`src/rtl/and_operand_feeder.sv`:
```
// Operand-pair FIFO feeding an external combinational AND stage. Each pair is
// issued with a one-cycle enable, and its result is returned on a valid/ready stream.
module and_operand_feeder #(
  parameter int WIDTH = 8,
  parameter int DEPTH = 4
) (
  input  logic                     clk,
  input  logic                     rst_n,
  input  logic                     s_valid,
  output logic                     s_ready,
  input  logic [WIDTH-1:0]         s_in1,
  input  logic [WIDTH-1:0]         s_in2,
  output logic [WIDTH-1:0]         and_in1,
  output logic [WIDTH-1:0]         and_in2,
  output logic                     and_enable,
  input  logic [WIDTH-1:0]         and_out,
  output logic                     m_valid,
  input  logic                     m_ready,
  output logic [WIDTH-1:0]         m_data,
  output logic [$clog2(DEPTH):0]   count
);

  localparam int PTR_W = $clog2(DEPTH);
  localparam int CNT_W = PTR_W + 1;

  typedef enum logic [1:0] {
    ST_IDLE  = 2'd0,
    ST_DRIVE = 2'd1,
    ST_WAIT  = 2'd2
  } state_t;

  state_t                 state_r;
  state_t                 state_nxt_s;
  logic [2*WIDTH-1:0]     mem_r [DEPTH];
  logic [PTR_W-1:0]       wr_ptr_r;
  logic [PTR_W-1:0]       rd_ptr_r;
  logic [CNT_W-1:0]       count_r;
  logic                   push_s;
  logic                   pop_s;
  logic                   hs_s;
  logic [WIDTH-1:0]       and_in1_r;
  logic [WIDTH-1:0]       and_in2_r;
  logic                   and_enable_r;
  logic                   m_valid_r;
  logic [WIDTH-1:0]       m_data_r;

  // Full is judged on the current occupancy, so a same-cycle pop never frees a slot.
  assign s_ready    = (count_r < CNT_W'(DEPTH));
  assign push_s     = s_valid & s_ready;
  assign hs_s       = m_valid_r & m_ready;
  assign and_in1    = and_in1_r;
  assign and_in2    = and_in2_r;
  assign and_enable = and_enable_r;
  assign m_valid    = m_valid_r;
  assign m_data     = m_data_r;
  assign count      = count_r;

  // Sequencer state register.
  always_ff @(posedge clk or negedge rst_n) begin
    if (!rst_n) begin
      state_r <= ST_IDLE;
    end else begin
      state_r <= state_nxt_s;
    end
  end

  // Sequencer next-state and pop decision.
  always_comb begin
    state_nxt_s = state_r;
    pop_s       = 1'b0;
    case (state_r)
      ST_IDLE: begin
        if (count_r != CNT_W'(0)) begin
          pop_s       = 1'b1;
          state_nxt_s = ST_DRIVE;
        end else begin
          state_nxt_s = ST_IDLE;
        end
      end
      ST_DRIVE: begin
        state_nxt_s = ST_WAIT;
      end
      ST_WAIT: begin
        if (hs_s) begin
          if (count_r != CNT_W'(0)) begin
            pop_s       = 1'b1;
            state_nxt_s = ST_DRIVE;
          end else begin
            state_nxt_s = ST_IDLE;
          end
        end else begin
          state_nxt_s = ST_WAIT;
        end
      end
      default: begin
        state_nxt_s = ST_IDLE;
      end
    endcase
  end

  // FIFO storage, pointers and occupancy.
  always_ff @(posedge clk or negedge rst_n) begin
    if (!rst_n) begin
      for (int i = 0; i < DEPTH; i++) begin
        mem_r[i] <= '0;
      end
      wr_ptr_r <= '0;
      rd_ptr_r <= '0;
      count_r  <= '0;
    end else begin
      if (push_s) begin
        mem_r[wr_ptr_r] <= {s_in1, s_in2};
        wr_ptr_r        <= wr_ptr_r + PTR_W'(1);
      end
      if (pop_s) begin
        rd_ptr_r <= rd_ptr_r + PTR_W'(1);
      end
      if (push_s && !pop_s) begin
        count_r <= count_r + CNT_W'(1);
      end else if (pop_s && !push_s) begin
        count_r <= count_r - CNT_W'(1);
      end
    end
  end

  // Operand drive, enable pulse and result capture.
  always_ff @(posedge clk or negedge rst_n) begin
    if (!rst_n) begin
      and_in1_r    <= '0;
      and_in2_r    <= '0;
      and_enable_r <= 1'b0;
      m_valid_r    <= 1'b0;
      m_data_r     <= '0;
    end else begin
      and_enable_r <= pop_s;
      if (pop_s) begin
        {and_in1_r, and_in2_r} <= mem_r[rd_ptr_r];
      end
      // The AND stage is combinational, so its output is settled by the end of DRIVE.
      if (state_r == ST_DRIVE) begin
        m_data_r  <= and_out;
        m_valid_r <= 1'b1;
      end else if (hs_s) begin
        m_valid_r <= 1'b0;
      end
    end
  end

endmodule
```
`config.mk`:
```
export PLATFORM = asap7
export DESIGN_NAME = and_operand_feeder
export DESIGN_NICKNAME = d
export VERILOG_FILES = /design/src/rtl/and_operand_feeder.sv
export SDC_FILE = /design/constraint.sdc
export NUM_CORES = 1
export LEC_CHECK = 0
export BUFFER_PORTS_ARGS = -buffer_cell BUFx2_ASAP7_75t_R
export CAP_MARGIN = 20
export CORE_UTILIZATION = 25
export CORNER = TC
export DETAILED_ROUTE_END_ITERATION = 16
export PLACE_DENSITY = 0.46
export RECOVER_POWER = 100
export SYNTH_ARGS = -nofsm -noshare
export SYNTH_HDL_FRONTEND = slang
export SYNTH_SLANG_ARGS = --single-unit
```
`constraint.sdc`:
```
# times in ps, capacitances in fF
create_clock -name clk -period 300 [get_ports clk]
set_input_delay 60 -clock clk [delete_from_list [all_inputs] [get_ports clk]]
set_output_delay 60 -clock clk [all_outputs]
set_load 5 [all_outputs]
```
==> flow_summary.toml, run 1 <==
[status]
outcome = "complete, but fails checks"
violations = "slew limit"

[clock_network]
cts_made_buffers = 9
cts.clk_slew.worst_paths_ps = 29
cts_tree = "built"
post-cts-setup-buffer-count = 0
htree_levels = 3
clock-sinks = 98
cts_hold_buf = 2
clk_latency_ps = 68
cts_resized = 0
root_buffer = "BUFx4"
clock_path_buffers = 2

[die]
die_area_um2 = 344
fp.coreArea_um2 = 272
die_y_um = 18.6
rows = 61
fp.dieW_um = 18.6
ioPinCount = 58
initial_utilization_pct = 25.2

[min_path]
holdPathEnd = "m_data[0]"
min_from = "and_out[0]"
hold_path_class = "input pin to flip-flop"
worstHoldPathCells = 2

[setup_path]
r2r_cells = 6
critPathCaptureType = "output pin"
critPathMostFrequentCell = "BUFx2"
cp_data_required_time_ps = 240
timing.rr.start = "m_valid"
path_max_fanout = 11
r2r-end = "count[2]"
reg2reg_slack_ps = 22
path_class = "flip-flop to output pin"
crit_chain = "INVx1 -> BUFx2 -> BUFx2"
start_kind = "flip-flop"
crit_slowest_cell = "DFFASRHQNx1"
critPathMaxStageDelay_ps = 59
cp.arrival_ps = 219

[finish]
fillers = 1255
multi_input_area_um2 = 25.6
area_growth_pct = 18.2
layout-drive-gt1-share_pct = 23.9
final_nets = 647
post-route-util_pct = 29.8
diodes = 0
seqCellArea_um2 = 37.1

[grt]
grt_first_pass_wirelength_mm = 2.20
globalRouteTotalUtil_pct = 5.13
grtUsagem2_pct = 12.1
overflow = 0
use_m4_pct = 2.17
gr-max-usage-layer = "M2"
grt_pass1_vias = 4037
use_m3_pct = 9.59
grt_max_degree = 78

[sta]
fin_setup_tns_ps = 0
period_share_pct = 92.9
setup_viol = 0
hold_viol = 0
finalCriticalPeriod_ps = 279
worst_pin_slew_ps = 368
rsz0062_at_grt = "false"
final.setup.worst_slack_ps = 21.3
finalMaxSlewViolations = 78
skew_ps = 5.05
relSlewSlack_pct = -14.9
fmax_ghz = 3.59

[detailed_routing]
initialDrtViolationCount = 83
vias = 4505
totalWireLength_mm = 1.43
detail-route-antenna-nets = 0
dr.pass1.iters = 4
avgRoutedWirePerCell_um = 1.92
drc = 0
vias_per_cell = 6.05

[synth]
synth_cells = 465
avgSynthCellArea_um2 = 0.147
synthDistinctLibCells = 24
netlist_area_um2 = 68.6
ys_ff_latch = 98
synth_comb_area_leader = "compound AO/OA/AOI/OAI gates"
async_flop_share_pct = 100
yosysWarningCount = 1
synthSimpleGateAreaFrac_pct = 17.2
synth_xor_area_share_pct = 0.936
synth_fa_ha_area_share_pct = 0.298
synth_ff_type = "DFFASRHQNx1"
yosysSeqAreaShare_pct = 54.2
synth-compound-area-share_pct = 18.9

[pwr]
p_leak_nw = 47.1
comb_power_share_pct = 49.5
peakVddDrop_uv = 7900
swShare_pct = 38.1
p_clk_share_pct = 11.0
sequentialPowerShare_pct = 39.5
power_w = 0.00209
p_per_area_nw_per_um2 = 25800
p_sw_w = 0.000795
p_int_w = 0.00129

[placed_design]
gp_congestion = 0.524
portBuffers = 57
dp_slack_ps = 35.7
hpwlAfterDp_um = 917

[flow_run]
maxCapViolations = 0
## routing by layer
layer	wire, um	part of all wire (%)
M7	0	0
M6	0	0
M5	46	3.2
M4	115	8.0
M3	666	46
M2	605	42
## power by group through the flow
stage / clock (W) / sequential, W / combinational (W)
4_1_cts: 0.000236 / 0.000824 / 0.00105
2_1_floorplan: 0 / 0.000825 / 0.000925
5_1_grt: 0.000247 / 0.000837 / 0.00109
3_3_place_gp: 0 / 0.000837 / 0.00104
3_5_place_dp: 0 / 0.000837 / 0.00105
6_report: 0.000230 / 0.000824 / 0.00103
## worst max-delay path by stage
stage,startpoint,endpoint,slack (ps),cells after the start
5_1_grt,state_r[0],and_enable,11,3
3_3_place_gp,m_valid,count[2],37,6
4_1_cts,state_r[0],and_enable,27,3
3_5_place_dp,m_valid,count[2],36,6
2_1_floorplan,count[2],count[1],32,7
6_report,state_r[0],and_enable,21,3
## cell type report
cell class / instances / share of cell area [%]
Clock buffer: 13 / 1.91
Clock inverter: 3 / 0.306
Inverter: 68 / 3.81
Multi-Input combinational cell: 271 / 31.6
Sequential cell: 98 / 45.8
Tap cell: 122 / 4.39
Tie cell: 98 / 5.29
Timing Repair Buffer: 72 / 6.91
## worst max-delay path, delay by kind of cell, from the launching register on
| kind | cells | cell delay [ps] |
|---|---|---|
| buffers and inverters | 3 | 90 |
| DFF | 1 | 59 |
## kinds of logic after synthesis
family	Yosys count
compound gates	132
fa+ha+maj	1
simple gates	134
flops	98
xor+xnor	4
buf+inv	95
other cells	1
## synth_stat cells, types with 2 or more instances
cell         count  share of area [%]
AND3x1          13                1.7
AO21x1          73                9.3
AOI21x1          2               0.34
BUFx12f          2               0.77
BUFx2           13                1.4
BUFx3           10                1.3
BUFx6f           2               0.43
DFFASRHQNx1     98                 54
INVx1           66                4.2
NAND2x1         34                4.3
NOR2x1          64                8.2
OA211x2         33                5.6
OA21x2          20                3.0
OAI21x1          4               0.68
OR3x1           19                2.4
XNOR2x2          4               0.94
## metrics by stage
stage	cell area [um2]	instances	hold WS, ps
after global routing	81.1	745	6.07
after global placement	79.4	727	65.3
final	81.1	745	11.5
after detailed placement	79.4	727	66.2
after floorplan	72.8	562	38.8
after CTS	81.4	745	6.48
## cells in the final DEF (no fill, tap or decap), drive strengths merged
cell,n
AND2,2
AND3,13
AND4,1
AO21,73
AOI21,2
BUF,85
DFFASRHQN,98
FA,1
INV,71
NAND2,34
NOR2,64
OA21,20
OA211,33
OAI21,4
OR3,19
OR4,1
TIEHI,98
XNOR2,4
## flip-flops by register name, indices dropped and copies added, names as in the netlist
name	flops
wr_ptr_r	2
rd_ptr_r	2
and_in2	8
mem_r	64
m_data	8
count	3
and_in1	8
m_valid	1
state_r	2
No activity file was read; power rests on OpenSTA's default activity.
==> inputs of run 2 (changes only) <==
Settings changed: CORE_UTILIZATION 25 to 45, PLACE_DENSITY 0.46 to 0.69.
==> run 2 against run 1 <==
  * The flow now finishes without violations
  * Total power decreased by 0.66%
  * Utilization increased by 24 points
  * Highest routed layer unchanged
  * Clock power decreased by 8%
  * Register-to-register slack about the same
  * Largest cell class unchanged
  * Sequential power increased by 0.6%
  * Flip-flop and latch count unchanged
  * Non-clock buffer count decreased by 2
  * Worst hold slack improved by 1.6 ps
  * Combinational power about the same
  * First-iteration DRC count increased by 28%
==> flow_summary.toml, run 2 (synthesis gave the netlist of run 1 again) <==
[placed_design]
dp_slack_ps = 40.5
portBuffers = 57
gp_congestion = 0.548
hpwlAfterDp_um = 847

[setup_path]
r2r_cells = 5
r2r-end = "mem_r[44]"
timing.rr.start = "count[2]"
crit_chain = "INVx1 -> BUFx2 -> BUFx2"
critPathMaxStageDelay_ps = 60
critPathCaptureType = "output pin"
startpoint = "state_r[0]"
critPathMostFrequentCell = "BUFx2"
path_class = "flip-flop to output pin"
critPathCapture = "and_enable"
path_max_fanout = 11
start_kind = "flip-flop"
reg2reg_slack_ps = 23
crit_slowest_cell = "DFFASRHQNx1"
cp_data_required_time_ps = 240
cp.arrival_ps = 219

[detailed_routing]
detail-route-antenna-nets = 0
avgRoutedWirePerCell_um = 1.78
wl_m2_um = 493
vias_per_cell = 6.41
vias = 4561
drc = 0
dr.pass1.iters = 4
m4_length_um = 126
initialDrtViolationCount = 106
wl_m3_um = 600
totalWireLength_mm = 1.26

[clock_network]
cts.clk_slew.worst_paths_ps = 29
clk_latency_ps = 66
root_buffer = "BUFx4"
cts_hold_buf = 0
cts_resized = 0
htree_levels = 3
clock-sinks = 98
clock_path_buffers = 2
cts_made_buffers = 9
cts_tree = "built"
post-cts-setup-buffer-count = 0

[die]
initial_utilization_pct = 45.8
fp.dieW_um = 14.3
fp.coreArea_um2 = 150
rows = 45
die_area_um2 = 206
die_y_um = 14.3
ioPinCount = 58

[sta]
setup_viol = 0
fin_setup_tns_ps = 0
hold_viol = 0
rsz0062_at_grt = "false"
final.setup.worst_slack_ps = 21.5
worst_pin_slew_ps = 188
relSlewSlack_pct = 41.3
fmax_ghz = 3.59
skew_ps = 5.16
period_share_pct = 92.8
finalCriticalPeriod_ps = 279
finalMaxSlewViolations = 0

[finish]
top_register = "mem_r"
area_growth_pct = 16.4
layout-drive-gt1-share_pct = 23.7
largest_register_ffs = 64
post-route-util_pct = 53.3
mostFrequentLayoutCells = "98 x DFFASRHQNx1, 98 x TIEHIx1, 73 x AO21x1"
diodes = 0
final_nets = 645

[pwr]
peakVddDrop_uv = 4450
p_clk_share_pct = 10.2
p_leak_nw = 46.4
comb_power_share_pct = 49.9
sequentialPowerShare_pct = 40.0
power_w = 0.00207
p_sw_w = 0.000794
p_int_w = 0.00128
swShare_pct = 38.3
p_per_area_nw_per_um2 = 26000

[grt]
overflow = 0
grt_first_pass_wirelength_mm = 2.07
grt_pass1_vias = 4290
grt_max_degree = 44
globalRouteTotalUtil_pct = 7.68

[min_path]
hold_path_class = "input pin to flip-flop"

[status]
outcome = "finished, final reports clean"

[flow_run]
maxCapViolations = 0
-- run 2: cell count changes in the layout (fill, tap and decap cells not counted), sizes merged --
cell	before	now
BUF	85	82
INV	71	72
-- run 2: worst min-delay path by stage --
stage                     from          to  slack, ps  cells past startpoint
floorplan                rst_n  and_in1[0]         39                      0
global placement      count[1]    count[1]         64                      1
detailed placement    count[1]    count[1]         65                      1
CTS                    m_ready     m_valid          3                      2
global route        and_out[0]   m_data[0]          8                      2
finish              and_out[0]   m_data[0]         13                      2
-- run 2: power by group through the flow --
stage / sequential (W) / combinational (W) / clock, W
3_3_place_gp: 0.000838 / 0.00103 / 0
2_1_floorplan: 0.000825 / 0.000925 / 0
5_1_grt: 0.000842 / 0.00108 / 0.000225
3_5_place_dp: 0.000843 / 0.00104 / 0
6_report: 0.000829 / 0.00103 / 0.000211
4_1_cts: 0.000830 / 0.00104 / 0.000213
-- run 2: metrics by stage --
step	instances	hold WS, ps	instance area (um2)
6_report	711	13.1	79.8
5_1_grt	711	8.46	79.8
4_1_cts	710	2.83	80.1
3_5_place_dp	694	65.4	78.5
3_3_place_gp	694	64.5	78.5
2_1_floorplan	562	38.8	72.8
-- run 2: per-layer routing --
layer | GRT usage, % | share of wire (%)
M7 | 0 | 0
M6 | 0 | 0
M5 | 2.52 | 3.3
M4 | 2.30 | 10
M3 | 15.0 | 48
M2 | 17.9 | 39
-- run 2: final cells by class --
cell class | count | area [um2]
Clock buffer | 12 | 1.34
Clock inverter | 4 | 0.306
Fill cell | 810 | 69.8
Inverter | 68 | 3.09
Multi-Input combinational cell | 271 | 25.6
Sequential cell | 98 | 37.1
Tap cell | 90 | 2.62
Tie cell | 98 | 4.29
Timing Repair Buffer | 70 | 5.39
-- run 2: worst max-delay path: cells and delay by family, from the launching register on --
kind	cells	cell delay (ps)
buf+inv	3	91
flops	1	60
